## src/rtl/softmax_pkg.sv

```systemverilog
// Shared constants, FSM state encoding and row type for the softmax32 row driver.
package softmax_pkg;

    localparam int unsigned LANES = 32;
    localparam int unsigned DW    = 8;
    localparam int unsigned AW    = 12;
    localparam int unsigned RowW  = LANES * DW;
    localparam int unsigned IdxW  = $clog2(LANES);

    typedef enum logic [1:0] {
        StFill,
        StWrite,
        StCmpt,
        StOut
    } state_e;

    typedef logic [RowW-1:0] row_t;

endpackage

```

## src/rtl/row_packer.sv

```systemverilog
// Packs accepted score bytes into a 256-bit row, lane 0 first, zero-padding short rows.
module row_packer
    import softmax_pkg::*;
(
    input  logic          clk,
    input  logic          rst_n,
    input  logic          accept_i,
    input  logic [DW-1:0] data_i,
    input  logic          last_i,
    output row_t          row_o,
    output logic          done_o
);

    logic [IdxW-1:0] idx_q, idx_d;
    row_t            row_q, row_d;

    assign done_o = accept_i && (last_i || (idx_q == IdxW'(LANES - 1)));
    assign row_o  = row_q;

    always_comb begin
        idx_d = idx_q;
        row_d = row_q;
        if (accept_i) begin
            // Clearing on lane 0 leaves every lane beyond a short row at zero.
            if (idx_q == '0) begin
                row_d = '0;
            end
            for (int k = 0; k < LANES; k++) begin
                if (idx_q == IdxW'(k)) begin
                    row_d[k*DW +: DW] = data_i;
                end
            end
            idx_d = done_o ? '0 : idx_q + IdxW'(1);
        end
    end

    always_ff @(posedge clk or negedge rst_n) begin
        if (!rst_n) begin
            idx_q <= '0;
            row_q <= '0;
        end else begin
            idx_q <= idx_d;
            row_q <= row_d;
        end
    end

endmodule

```

## src/rtl/softmax_row_driver.sv

```systemverilog
// Host-side initiator for softmax32: fills a row, writes it, holds cme until a result or timeout.
// Optional SMDRV_LATENCY_EN adds lat_cycles, the wait count captured at each compute exit.
module softmax_row_driver
    import softmax_pkg::*;
#(
    parameter int unsigned TIMEOUT = 64
) (
    input  logic          clk,
    input  logic          rst_n,
    input  logic          s_valid,
    output logic          s_ready,
    input  logic [DW-1:0] s_data,
    input  logic          s_last,
    output logic          sm_en,
    output logic          sm_we,
    output logic          sm_cme,
    output logic [AW-1:0] sm_addr,
    output row_t          sm_cmIn,
    input  row_t          sm_cmOut,
    input  logic          sm_cmOutValid,
    output logic          m_valid,
    input  logic          m_ready,
    output row_t          m_data,
    output logic          m_err,
    output logic          busy
`ifdef SMDRV_LATENCY_EN
    ,
    output logic [7:0]    lat_cycles
`endif
);

    localparam int unsigned      WaitW    = 16;
    localparam logic [WaitW-1:0] WaitLast = WaitW'(TIMEOUT - 1);

    state_e           state_q, state_d;
    logic [WaitW-1:0] wait_q, wait_d;
    logic [AW-1:0]    row_addr_q, row_addr_d;
    row_t             m_data_q, m_data_d;
    logic             m_err_q, m_err_d;
    row_t             row;
    logic             accept;
    logic             row_done;

    assign accept = s_valid && s_ready;

    row_packer u_row_packer (
        .clk      (clk),
        .rst_n    (rst_n),
        .accept_i (accept),
        .data_i   (s_data),
        .last_i   (s_last),
        .row_o    (row),
        .done_o   (row_done)
    );

    always_ff @(posedge clk or negedge rst_n) begin
        if (!rst_n) begin
            state_q    <= StFill;
            wait_q     <= '0;
            row_addr_q <= '0;
            m_data_q   <= '0;
            m_err_q    <= 1'b0;
        end else begin
            state_q    <= state_d;
            wait_q     <= wait_d;
            row_addr_q <= row_addr_d;
            m_data_q   <= m_data_d;
            m_err_q    <= m_err_d;
        end
    end

    always_comb begin
        state_d    = state_q;
        wait_d     = wait_q;
        row_addr_d = row_addr_q;
        m_data_d   = m_data_q;
        m_err_d    = m_err_q;
        unique case (state_q)
            StFill: begin
                if (row_done) begin
                    state_d = StWrite;
                end
            end
            StWrite: begin
                wait_d  = '0;
                state_d = StCmpt;
            end
            StCmpt: begin
                // A result arriving on the last allowed cycle wins over the timeout.
                if (sm_cmOutValid) begin
                    m_data_d = sm_cmOut;
                    m_err_d  = 1'b0;
                    state_d  = StOut;
                end else if (wait_q == WaitLast) begin
                    m_data_d = '0;
                    m_err_d  = 1'b1;
                    state_d  = StOut;
                end else begin
                    wait_d = wait_q + WaitW'(1);
                end
            end
            StOut: begin
                if (m_ready) begin
                    row_addr_d = row_addr_q + AW'(1);
                    state_d    = StFill;
                end
            end
            default: state_d = StFill;
        endcase
    end

    always_comb begin
        s_ready = 1'b0;
        sm_en   = 1'b0;
        sm_we   = 1'b0;
        sm_cme  = 1'b0;
        sm_addr = '0;
        sm_cmIn = '0;
        m_valid = 1'b0;
        unique case (state_q)
            StFill:  s_ready = rst_n;
            StWrite: begin
                sm_en   = 1'b1;
                sm_we   = 1'b1;
                sm_addr = row_addr_q;
                sm_cmIn = row;
            end
            StCmpt: begin
                sm_en   = 1'b1;
                sm_cme  = 1'b1;
                sm_addr = row_addr_q;
            end
            StOut:   m_valid = 1'b1;
            default: s_ready = 1'b0;
        endcase
    end

    assign m_data = m_data_q;
    assign m_err  = m_err_q;
    assign busy   = (state_q != StFill);

`ifdef SMDRV_LATENCY_EN
    logic [7:0] lat_q, lat_d;

    always_comb begin
        lat_d = lat_q;
        if (state_q == StCmpt && (sm_cmOutValid || wait_q == WaitLast)) begin
            lat_d = (wait_q > WaitW'(255)) ? 8'hFF : wait_q[7:0];
        end
    end

    always_ff @(posedge clk or negedge rst_n) begin
        if (!rst_n) begin
            lat_q <= '0;
        end else begin
            lat_q <= lat_d;
        end
    end

    assign lat_cycles = lat_q;
`endif

endmodule

```

## config.mk

```make
export PLATFORM = ihp-sg13g2
export DESIGN_NAME = softmax_row_driver
export DESIGN_NICKNAME = d
export VERILOG_FILES = /design/src/rtl/softmax_pkg.sv /design/src/rtl/row_packer.sv /design/src/rtl/softmax_row_driver.sv
export SDC_FILE = /design/constraint.sdc
export NUM_CORES = 1
export LEC_CHECK = 0
export ABC_AREA = 1
export BUFFER_PORTS_ARGS = -buffer_cell sg13g2_buf_2
export CAP_MARGIN = 20
export CORE_AREA = 25 25 336 339
export DETAILED_ROUTE_END_ITERATION = 8
export DIE_AREA = 0 0 361 364
export GPL_ROUTABILITY_DRIVEN = 0
export HOLD_SLACK_MARGIN = 0.15
export PLACE_DENSITY = 0.83
export RECOVER_POWER = 25
export SETUP_SLACK_MARGIN = 0.3
export SLEW_MARGIN = 25
export SYNTH_ARGS = -nofsm -noshare
export SYNTH_HDL_FRONTEND = slang
export SYNTH_SLANG_ARGS = --single-unit
```

## constraint.sdc

```tcl
create_clock -name clk -period 1.3 [get_ports clk]
set_input_delay 0.26 -clock clk [delete_from_list [all_inputs] [get_ports clk]]
set_output_delay 0.26 -clock clk [all_outputs]
set_load 0.1 [all_outputs]
```

Yosys cells after proc, flatten, opt, wreduce, memory -nomap -nowiden
Cells that the tools add are included.
{ "op_classes": {"n_addsub": 3, "n_eq_ne": 40, "mux": 53, "reduce_logical": 76} }
{ "ops": {"columns": ["cell", "count"], "rows": [
  ["$mux W256", 4],
  ["$mux W8", 32],
  ["$eq A5 B5 Y1 const B", 16],
  ["$reduce_and A2 Y1", 34],
  ["$reduce_bool A2 Y1", 34],
  ["$eq A5 B4 Y1 const B", 8],
  ["$mux W16", 2],
  ["$pmux W16 S2", 1],
  ["$eq A5 B3 Y1 const B", 4],
  ["$add A16 B1 Y16 const B", 1],
  ["$eq A16 B6 Y1 const B", 1],
  ["$add A12 B1 Y12 const B", 1],
  ["$mux W12", 1],
  ["$eq A5 B2 Y1 const B", 2],
  ["$mux W2", 4],
  ["$pmux W2 S4", 1],
  ["$mux W1", 7],
  ["$ne A2 B2 Y1 const B", 3],
  ["$reduce_and A3 Y1", 2],
  ["$add A5 B1 Y5 const B", 1],
  ["$eq A5 B1 Y1 const B", 1],
  ["$logic_not A5 Y1", 1],
  ["$mux W5", 1],
  ["$eq A2 B2 Y1 const B", 2],
  ["other kinds (7)", 8]
]} }
{ "word_totals": {"register_bits": 548, "inputBits": 270, "elab_cells": 210} }

Depth between registers and ports, before layout
Gate-level depths: netlist (run 1).
{ "depth": {"word_depth": 6, "mapped_depth": 15, "ltp_nobuf": 12} }

Modules after synthesis
A second synthesis (run 1) with hierarchy kept.
{ "hier_totals": {"cells_unflattened": 2946, "hier_area_um2": 46098.4} }
{ "modules_own_cells": {"columns": ["mod", "n_inst", "cells_each", "area_per_inst_um2", "seq_area_each_um2"], "rows": [
  ["softmax_row_driver", 1, 1551, 23893.8, 14059.8],
  ["row_packer", 1, 1395, 22204.6, 12786.1]
]} }

Worst setup path before layout (run 1)
No wires, ideal clock.
{ "synth_timing": {"path_type": "reg2reg", "startpoint": "reg state_q[1]", "endpoint": "reg u_row_packer.row_q[173], in the netlist u_row_packer.row_o[173]", "setup_ps": 126, "arrival_time_ps": 2430, "t_required_ps": 1174, "slack_ps": -1256, "path_stages_with_launch": 13, "path_cell_list": "dfrbpq_1 > inv_1 > nand2_1 > nor2b_1 > nand2_1 > buf_4 > nor2_2 > inv_1 > o21ai_1 > buf_8 > buf_8 > nand3_1 > o21ai_1"} }
{ "synth_between": {"elab_chain_cells": 4} }
{ "synth_lines": {"columns": ["item", "line_no", "text"], "rows": [
  ["from (decl)", "softmax_row_driver.sv:35", "state_e state_q, state_d;"],
  ["from (signal assigned)", "softmax_row_driver.sv:58", "state_q <= StFill;"],
  ["from (signal assigned)", "softmax_row_driver.sv:64", "state_q <= state_d;"],
  ["$logic_not A2 Y1", "softmax_row_driver.sv:120", "unique case (state_q)"],
  ["$mux W1", "softmax_row_driver.sv:120", null],
  ["net s_ready", "softmax_row_driver.sv:11", "output logic s_ready,"],
  ["$logic_and A1 B1 Y1", "softmax_row_driver.sv:44", "assign accept = s_valid && s_ready;"],
  ["$reduce_and A2 Y1 (no line)", null, null],
  ["to (signal assigned)", "row_packer.sv:43", "row_q <= row_d;"],
  ["to (decl)", "row_packer.sv:15", "row_t row_q, row_d;"]
]} }
The timed path passes the listed nets, and every way through them passes these cells.
A chain may end at the register's enable or synchronous reset.

Worst setup path in the final report (run 1)
{ "layout_timing": {"startpoint": "reg wait_q[0]", "endpoint": "reg m_data_q[92], in the netlist m_data[92]"} }
{ "layout_between": {"elab_chain_cells": 3} }
{ "layout_lines": {"columns": ["item", "line_no", "text"], "rows": [
  ["from (decl)", "softmax_row_driver.sv:36", "logic [WaitW-1:0] wait_q, wait_d;"],
  ["from (signal assigned)", "softmax_row_driver.sv:65", "wait_q <= wait_d;"],
  ["$eq A16 B6 Y1", "softmax_row_driver.sv:94", "end else if (wait_q == WaitLast) begin"],
  ["$reduce_bool A2 Y1 (no line)", null, null],
  ["$reduce_and A2 Y1 (no line)", null, null],
  ["to (signal assigned)", "softmax_row_driver.sv:67", "m_data_q <= m_data_d;"],
  ["to (decl)", "softmax_row_driver.sv:38", "row_t m_data_q, m_data_d;"]
]} }
No other way between the ends.

==> results of run 1 <==
through the flow:
step	hold WS, ps	area, µm²	power, mW
floorplan	254	48200	59.0
global placement	271	65900	72.4
detailed placement	277	66000	73.4
CTS	158	82500	97.2
global route	184	85600	107
finish	232	85600	106
cell type report:
| type | count | share of cell area, % |
|---|---|---|
| diodes | 1 | 0.00636 |
| clock buffers | 97 | 5.14 |
| clock inverters | 1 | 0.0127 |
| inverters | 518 | 3.37 |
| multi-input cells | 1519 | 17.6 |
| flip-flops and latches | 548 | 31.4 |
| repair buffers | 1807 | 42.5 |
layer usage:
metal	share of wire, %	global-route usage (%)
Metal4	17	4.05
Metal3	39	29.8
Metal5	1.7	0.614
Metal2	42	49.2
path summary, 6_finish.rpt:
path,end,slack [ps]
hold reg to reg,m_data[165]$_DFFE_PN0P_,290
setup reg to reg,m_data[92]$_DFFE_PN0P_,-830
setup / recovery,m_data[92]$_DFFE_PN0P_,-830
hold / removal,u_row_packer.row_o[228]$_DFFE_PN0P_,230
max in group asynchronous,m_data[1]$_DFFE_PN0P_,-580
min in group asynchronous,u_row_packer.row_o[17]$_DFFE_PN0P_,590
state kept, by name (all words and copies together), names as in the netlist:
register and cells:
m_data 256, u_row_packer.idx_q 5, wait_q 16, row_addr_q 12
m_err 1, u_row_packer.row_o 256, state_q 2
worst min-delay path, cell delays in order:
cell     delay [ps]
buf_2           140
nand3_1          70
o21ai_1          60
where the power goes:
| part | internal (mW) | total, mW | switching, mW |
|---|---|---|---|
| Combinational | 20.6 | 53.3 | 32.6 |
| Clock | 10.9 | 17.2 | 6.31 |
| Sequential | 31.9 | 35.5 | 3.60 |
| Total | 63.4 | 106 | 42.6 |
cell families (layout without fill, tap and decap cells):
family / Yosys count / after routing / synth area share, %
flops: 548 / 548 / 58.4
xor+xnor: 8 / 8 / 0.253
simple gates: 946 / 946 / 16.3
buf+inv: 729 / 2423 / 13.7
compound gates: 565 / 565 / 11.3
other cells: 0 / 1 / 0
cells in the final DEF (no fill, tap or decap), drive strengths merged:
cell type and instances:
nor4 1, nand2 357, a21o 14, o21ai 511, xor2 2, a21oi 40
nand2b 4, inv 519, xnor2 6, nand3 201, antennanp 1, nor2 272
nand4 4, dlygate4sd3 259, buf 1645, and2 4, nor3 16, dfrbpq 548
nor2b 87
timing repair:
action	CTS	global route
pin swaps	90	82
hold buffers	259	0
resized for setup	678	286
cloned	0	0
hold endpoints to repair	260	0
endpoints found under the setup margin	1209	1287
setup buffers	129	81
==> flow_summary.yaml, run 1 <==
outcome:
  outcome: "finished with violations"
  violations: "max-fanout violations, negative setup slack"
cells_and_area:
  fillers: 1603
  final_cells: 4491
  final_nets: 4750
  postLayoutCoreUtil_pct: 88.9
  drive_gt1_share_pct: 43.4
  regArea_um2: 26900
  multiInputGateArea_um2: 15100
  areaGrowthSynthToFinish_pct: 86.3
placement:
  placed_cells: 3923
  hpwl_um: 115000
  dp_slack_ps: -644
  place.port_buffers: 800
global_route:
  grt_max_degree: 17
  grt_pass1_vias: 29646
  grt_pass1_wl_um: 292000
  overflow: 0
  grt_use_total_pct: 20.3
  antenna_found_initial: 0
timing:
  relSlewSlack_pct: 83.1
  tns_ps: -379910
  clock_skew_ps: 15.6
  final-hold-violation-count: 0
  worst_slack_ps: -834
  maxSlewViolCount: 0
  max_freq_mhz: 469
  drv_fanout: 1
  finalCritPeriodShare_pct: 164
  period_needed_ps: 2130
  rsz0062_at_grt: "true"
  worstMarginPinSlew_ps: 424
  setup_viol: 1052
min_path:
  hp-start: "s_data[4]"
  min_path_cells: 3
  hp-class: "in2reg"
yosys:
  ys_seq_elements: 548
  yosysWarnings: 1
  postSynthAreaPerCell_um2: 16.4
  yosysMostFrequentCell: "dfrbpq_1"
  syn_inst: 2796
  synth_nets: 3066
  synth_flop_cell: "dfrbpq_1"
  synthesis.area_um2: 46000
  synth_seq_area_share_pct: 58.4
  yosysTopAreaCellShare_pct: 58.4
  synthTopCellsByArea: "dfrbpq_1 (58%), o21ai_1 (10%), inv_1 (6.1%)"
  synth_common_cells: "dfrbpq_1 (548), inv_1 (513), o21ai_1 (511)"
  synth.distinct_cells: 26
  yosysTopAreaCell: "dfrbpq_1"
clocking:
  ctsHtreeMaxLevel: 4
  cts.clk_slew.worst_paths_ps: 30
  cts_sinks: 548
  cts-root-buf: "buf_16"
  clock_path_buffers: 3
  cts_tree: "done"
  cts_inserted_buffers: 86
  clk_latency_ps: 340
setup_path:
  rr_worst_depth: 16
  cp_slowest_cell: "o21ai_1"
  timing.rr.start: "wait_q[0]$_DFFE_PN0P_"
  path_class: "reg2reg"
  crit_required_ps: 1400
  arrival_ps: 2240
  crit_fanout: 8
  cp.depth: 16
  crit_chain: "nand2_2 -> nor3_2 -> nand2_2 -> nor2_2 -> nand2_2 -> nand2_2 -> nand2_2 -> nor2_2 -> buf_2 -> inv_4 -> buf_16 -> buf_16 -> buf_16 -> buf_16 -> buf_16 -> o21ai_1"
  worstSetupStartpointType: "flop"
  path_delay_family: "simple AND/OR/NAND/NOR gates"
  crit_buf_inv: 7
  worstSetupEndpointType: "flop"
  max_stage_delay_ps: 340
  cp-startpoint: "wait_q[0]$_DFFE_PN0P_"
job:
  cap_viol_max_count: 0
drt:
  drt_iter0_markers: 4892
  wl_metal2_um: 105000
  drc: 0
  vias: 33802
  dr_wl_metal3_um: 97000
  vias_per_cell: 7.53
  drtAntennaViolNets: 0
  wl_metal4_um: 42100
  wire_per_inst_um: 55.2
  firstDrtPassIters: 6
  totalWireLength_um: 248000
die:
  dieHeight_um: 364
  start_util_pct: 47.7
  fp.dieW_um: 361
  tap_cells: 0
  rows: 82
  io_pins: 801
  die_area_um2: 131000
  core-area_um2: 96300
power_and_ir_drop:
  ir_drop_uv: 14500
  power_density_nw_per_um2: 1240
  p_leak_nw: 2150
No activity file was read; power rests on OpenSTA's default activity.
==> run 2: changes to the inputs <==
--- a/config.mk
+++ b/config.mk
@@ -6,7 +6,7 @@
 export NUM_CORES = 1
 export LEC_CHECK = 0
 export ABC_AREA = 1
-export BUFFER_PORTS_ARGS = -buffer_cell sg13g2_buf_2
+export BUFFER_PORTS_ARGS = -buffer_cell sg13g2_buf_4
 export CAP_MARGIN = 20
 export CORE_AREA = 25 25 336 339
 export DETAILED_ROUTE_END_ITERATION = 8
==> run 2 against run 1 <==
Against the previous run: hold slack worse by 25 ps; final area decreased by 11%; first-iteration DRC count down 43%; largest cell class unchanged; fmax is 32% higher; worst setup slack improved by 520 ps; flip-flop and latch count is the same; clock power down 4%; die area unchanged; clock-buffer cell count is the same; combinational power shrank 18%; the flow still finishes with violations (max-fanout violations, negative setup slack); via count fell by 16%.
==> flow_summary.yaml, run 2 (synthesis results as in run 1) <==
outcome:
  outcome: "finished with violations"
  violations: "max-fanout violations, negative setup slack"
die:
  fp.dieW_um: 361
  dieHeight_um: 364
  start_util_pct: 47.7
  rows: 82
  core-area_um2: 96300
  tap_cells: 0
  die_area_um2: 131000
  io_pins: 801
timing:
  finalCritPeriodShare_pct: 124
  final-hold-violation-count: 0
  drv_fanout: 1
  holdWs_ps: 207
  clock_skew_ps: 13.0
  max_freq_mhz: 619
  rsz0062_at_grt: "true"
  worstMarginPinSlew_ps: 311
  worst_slack_ps: -316
  maxSlewViolCount: 0
  period_needed_ps: 1620
  relSlewSlack_pct: 87.6
  setup_viol: 981
global_route:
  overflow: 0
  grt_pass1_vias: 26733
  antenna_found_initial: 0
  grt_use_total_pct: 16.4
  grt_max_degree: 17
  grt_pass1_wl_um: 239000
setup_path:
  timing.rr.start: "wait_q[12]$_DFFE_PN0P_"
  crit_fanout: 8
  path_class: "reg2reg"
  max_stage_delay_ps: 180
  arrival_ps: 1810
  critical_path.endpoint: "m_data[236]$_DFFE_PN0P_"
  worstSetupStartpointType: "flop"
  crit_chain: "nor2_2 -> nand3_1 -> nor3_2 -> nand2_2 -> nand2_2 -> nand2_2 -> buf_4 -> buf_8 -> buf_16 -> buf_16 -> buf_4 -> buf_4 -> nand2_1 -> o21ai_1"
  r2r-end: "m_data[236]$_DFFE_PN0P_"
  crit_required_ps: 1500
  cp_slowest_cell: "dfrbpq_2"
  worstSetupEndpointType: "flop"
  rr_worst_depth: 14
  r2r_setup_slack_ps: -320
  cp-startpoint: "wait_q[12]$_DFFE_PN0P_"
cells_and_area:
  final_nets: 4607
  num_antenna_cells: 0
  areaGrowthSynthToFinish_pct: 66.3
  layout_commonest_cell: "buf_4"
  drive_gt1_share_pct: 36.3
  fillers: 2869
  most-common-layout-cells: "buf_4 (567), dfrbpq_1 (544), o21ai_1 (511), inv_1 (506), buf_8 (351)"
power_and_ir_drop:
  power.internal_mw: 57.5
  p_leak_nw: 2330
  p_clk_share_pct: 17.4
  p_sw_share_pct: 39.2
  p_seq_share_pct: 36.5
  ir_drop_uv: 26700
  p_switching_mw: 37.0
  design_power_total_mw: 94.5
  p_comb_share_pct: 46.0
  power_density_nw_per_um2: 1240
clocking:
  cts_inserted_buffers: 86
  cts_tree: "done"
  cts-root-buf: "buf_16"
  ctsHtreeMaxLevel: 4
  cts_sinks: 548
  clk_latency_ps: 350
  cts.clk_slew.worst_paths_ps: 30
  clock_path_buffers: 3
drt:
  wire_per_inst_um: 42.9
  drc: 0
  drt_iter0_markers: 2776
  vias: 28484
  firstDrtPassIters: 6
  totalWireLength_um: 187000
  vias_per_cell: 6.55
  drtAntennaViolNets: 0
job:
  cap_viol_max_count: 0
placement:
  dp_slack_ps: -266
  hpwl_um: 109000
  place.port_buffers: 800
min_path:
  hp-class: "in2reg"
[run 2: power by group through the flow]
stage | Combinational, mW | Clock, mW | Sequential [mW]
4_1_cts | 39.8 | 16.0 | 33.9
5_1_grt | 44.7 | 17.0 | 34.8
3_3_place_gp | 34.9 | 0 | 33.9
6_report | 43.5 | 16.5 | 34.5
2_1_floorplan | 15.3 | 0 | 43.7
3_5_place_dp | 35.3 | 0 | 34.0
[run 2: critical path, delay by kind of cell (launching register included)]
| family | cells | cell delay (ps) |
|---|---|---|
| flops | 1 | 180 |
| simple gates | 7 | 640 |
| buf+inv | 6 | 510 |
| compound gates | 1 | 120 |
[run 2: cell type report]
| type | count | area, µm² | area share (%) |
|---|---|---|---|
| timing repair buffer | 1664 | 28100 | 36.8 |
| sequential | 548 | 26900 | 35.1 |
| multi-input combinational | 1519 | 14200 | 18.5 |
| clock buffer | 97 | 4400 | 5.76 |
| inverter | 518 | 2870 | 3.75 |
| clock inverter | 1 | 10.9 | 0.0142 |
[run 2: repair_timing]
action,4_1_cts,5_1_grt
hold buffers,265,0
pin swaps,47,65
hold endpoints to repair,278,0
setup buffers,30,47
setup endpoints to repair,1226,1304
gates resized for setup,466,203
[run 2: worst min path at each step]
stage / start / endpoint / slack (ps) / depth (start not counted)
final: s_data[2] / u_row_packer.row_o[74]$_DFFE_PN0P_ / 210 / 3
after detailed placement: row_addr_q[4]$_DFFE_PN0P_ / row_addr_q[4]$_DFFE_PN0P_ / 280 / 1
after global placement: row_addr_q[11]$_DFFE_PN0P_ / row_addr_q[11]$_DFFE_PN0P_ / 260 / 1
after CTS: s_data[2] / u_row_packer.row_o[98]$_DFFE_PN0P_ / 160 / 3
after floorplan: row_addr_q[11]$_DFFE_PN0P_ / row_addr_q[11]$_DFFE_PN0P_ / 250 / 1
after global routing: s_data[2] / u_row_packer.row_o[98]$_DFFE_PN0P_ / 160 / 3
[run 2: metrics by stage]
step	utilization (%)	TNS (ps)	instances	area, µm²
floorplan	-	-145380	2796	48200
global placement	63.0	-57180	3907	60600
detailed placement	63.0	-75430	3907	60600
CTS	77.0	-126320	4300	74100
global route	79.4	-257680	4347	76400
finish	79.4	-151540	4347	76400
[run 2: metal layers]
metal,up-vias,track usage (%),wire (µm)
Metal1,12255,-,-
Metal2,14005,39.4,87300
Metal3,2148,26.0,80500
Metal4,76,1.40,17800
Metal5,-,0.211,907
==> run 3: changes to the inputs <==
--- a/config.mk
+++ b/config.mk
@@ -8,12 +8,12 @@
 export ABC_AREA = 1
 export BUFFER_PORTS_ARGS = -buffer_cell sg13g2_buf_4
 export CAP_MARGIN = 20
-export CORE_AREA = 25 25 336 339
+export CORE_AREA = 25 25 389 392
 export DETAILED_ROUTE_END_ITERATION = 8
-export DIE_AREA = 0 0 361 364
+export DIE_AREA = 0 0 414 417
 export GPL_ROUTABILITY_DRIVEN = 0
 export HOLD_SLACK_MARGIN = 0.15
-export PLACE_DENSITY = 0.83
+export PLACE_DENSITY = 0.65
 export RECOVER_POWER = 25
 export SETUP_SLACK_MARGIN = 0.3
 export SLEW_MARGIN = 25
==> run 3 against run 2 <==
Against the previous run: the flow still finishes with violations (max-fanout violations, negative setup slack); register-to-register slack barely moved; clock power fell by 2%; combinational power down 2%; worst setup slack improved by 4.1 ps; sequential share of layout area fell by 0.65 points; total power decreased by 1.9%; fmax up 0.25%; clock-buffer cell count stayed put; global-route usage fell by 5.7 points; sequential power down 1%; largest cell class unchanged.
==> flow_summary.yaml, run 3 (synthesis results as in run 1) <==
placement:
  hpwl_um: 111000
  dp_slack_ps: -294
  place.port_buffers: 800
  placed_cells: 3907
cells_and_area:
  drive_gt1_share_pct: 36.8
  fillers: 6294
  multiInputGateArea_um2: 14200
  layout_commonest_cell: "buf_4"
  most-common-layout-cells: "buf_4 (557), dfrbpq_1 (543), o21ai_1 (511), inv_1 (505), buf_8 (385)"
  regArea_um2: 26900
  areaGrowthSynthToFinish_pct: 69.4
  final_nets: 4659
  num_antenna_cells: 0
  final_cells: 4399
drt:
  wire_per_inst_um: 34.4
  vias: 24541
  drt_iter0_markers: 1426
  firstDrtPassIters: 5
  drtAntennaViolNets: 0
  totalWireLength_um: 151000
  drc: 0
  vias_per_cell: 5.58
clocking:
  cts_tree: "done"
  cts_sinks: 548
  cts.clk_slew.worst_paths_ps: 30
  clk_latency_ps: 360
  cts_inserted_buffers: 86
  clock_path_buffers: 3
  ctsHtreeMaxLevel: 4
  cts-root-buf: "buf_16"
die:
  core-area_um2: 132000
  io_pins: 801
  dieHeight_um: 417
  tap_cells: 0
  rows: 96
  fp.dieW_um: 414
  die_area_um2: 173000
  start_util_pct: 34.8
timing:
  period_needed_ps: 1610
  worst_slack_ps: -312
  finalCritPeriodShare_pct: 124
  max_freq_mhz: 620
  holdWs_ps: 263
  rsz0062_at_grt: "true"
  final-hold-violation-count: 0
  worstMarginPinSlew_ps: 283
  relSlewSlack_pct: 88.7
  tns_ps: -110390
  setup_viol: 843
  maxSlewViolCount: 0
  drv_fanout: 1
  clock_skew_ps: 40.0
power_and_ir_drop:
  ir_drop_uv: 21200
  p_clk_share_pct: 17.4
  p_leak_nw: 4360
  power_density_nw_per_um2: 1190
  p_sw_share_pct: 37.3
  power.internal_mw: 58.1
  p_seq_share_pct: 36.6
  p_comb_share_pct: 46.0
  p_switching_mw: 34.6
  design_power_total_mw: 92.7
setup_path:
  crit_fanout: 2
  crit_required_ps: 1510
  max_stage_delay_ps: 170
  cp_slowest_cell: "dfrbpq_1"
  crit_chain: "inv_1 -> nor3_2 -> nand2_2 -> nor2_2 -> buf_1 -> buf_1 -> buf_1 -> buf_1 -> buf_1 -> buf_1 -> buf_1 -> buf_1 -> buf_1 -> buf_1 -> buf_1 -> buf_1 -> buf_1 -> a21oi_1 -> nor3_1"
  r2r_setup_slack_ps: -310
  worstSetupStartpointType: "flop"
  path_class: "reg2reg"
  arrival_ps: 1820
  cpMostUsedCell: "buf_1"
  rr_worst_depth: 19
  worstSetupEndpointType: "flop"
global_route:
  antenna_found_initial: 0
  grt_use_total_pct: 10.7
  grt_max_degree: 17
  grt_pass1_wl_um: 206000
  grt_pass1_vias: 24659
  overflow: 0
job:
  cap_viol_max_count: 0
outcome:
  violations: "max-fanout violations, negative setup slack"
  outcome: "finished with violations"
min_path:
  hp-class: "in2reg"
  min_path_cells: 5
run 3: what timing repair did:
item                                   in CTS  in global routing
endpoints found under the hold margin     283                  0
hold buffers                              266                  0
gates resized for setup                   514                210
setup buffers                              54                 74
setup endpoints to repair                1161               1151
pin swaps                                  35                 63
run 3: stage by stage:
step | cell area, µm² | util [%]
floorplan | 48200 | -
CTS | 75100 | 56.9
detailed placement | 60700 | 46.1
global placement | 60700 | 46.1
finish | 77800 | 59.0
global route | 77800 | 59.0
run 3: final cells by class:
type	count	share of cell area, %
clock buffer	97	5.65
clock inverter	1	0.0140
inverter	518	3.70
multi-input combinational	1519	18.2
sequential	548	34.5
timing repair buffer	1716	37.9
run 3: power by group through the flow:
stage	Clock (mW)	Combinational [mW]	Sequential (mW)
6_report	16.1	42.6	34.0
5_1_grt	16.9	44.3	34.3
4_1_cts	16.2	40.5	33.8
3_5_place_dp	0	35.6	33.9
3_3_place_gp	0	35.4	33.9
2_1_floorplan	0	15.3	43.7
run 3: worst max-delay path: cells and delay by family (launching register included):
kind            cells  cell delay [ps]
compound gates      1               60
simple gates        4              330
flops               1              170
buf+inv            14              910
run 3: worst paths after layout:
| kind | start | to |
|---|---|---|
| worst max-delay path | wait_q[2]$_DFFE_PN0P_ | wait_q[6]$_DFFE_PN0P_ |
| worst min-delay path | m_ready | row_addr_q[0]$_DFFE_PN0P_ |
| worst max register to register | wait_q[2]$_DFFE_PN0P_ | wait_q[6]$_DFFE_PN0P_ |
| worst min register to register | u_row_packer.row_o[17]$_DFFE_PN0P_ | u_row_packer.row_o[17]$_DFFE_PN0P_ |
| max in group asynchronous | rst_n | u_row_packer.row_o[197]$_DFFE_PN0P_ |
| min in group asynchronous | rst_n | u_row_packer.row_o[159]$_DFFE_PN0P_ |
run 3: routing by layer:
layer   global-route usage [%]  vias up  wire (µm)
Metal4                   0.417        2       4990
Metal1                       -    12327          -
Metal5                       0        -          1
Metal3                    16.9      624      64800
Metal2                    26.5    11588      81400
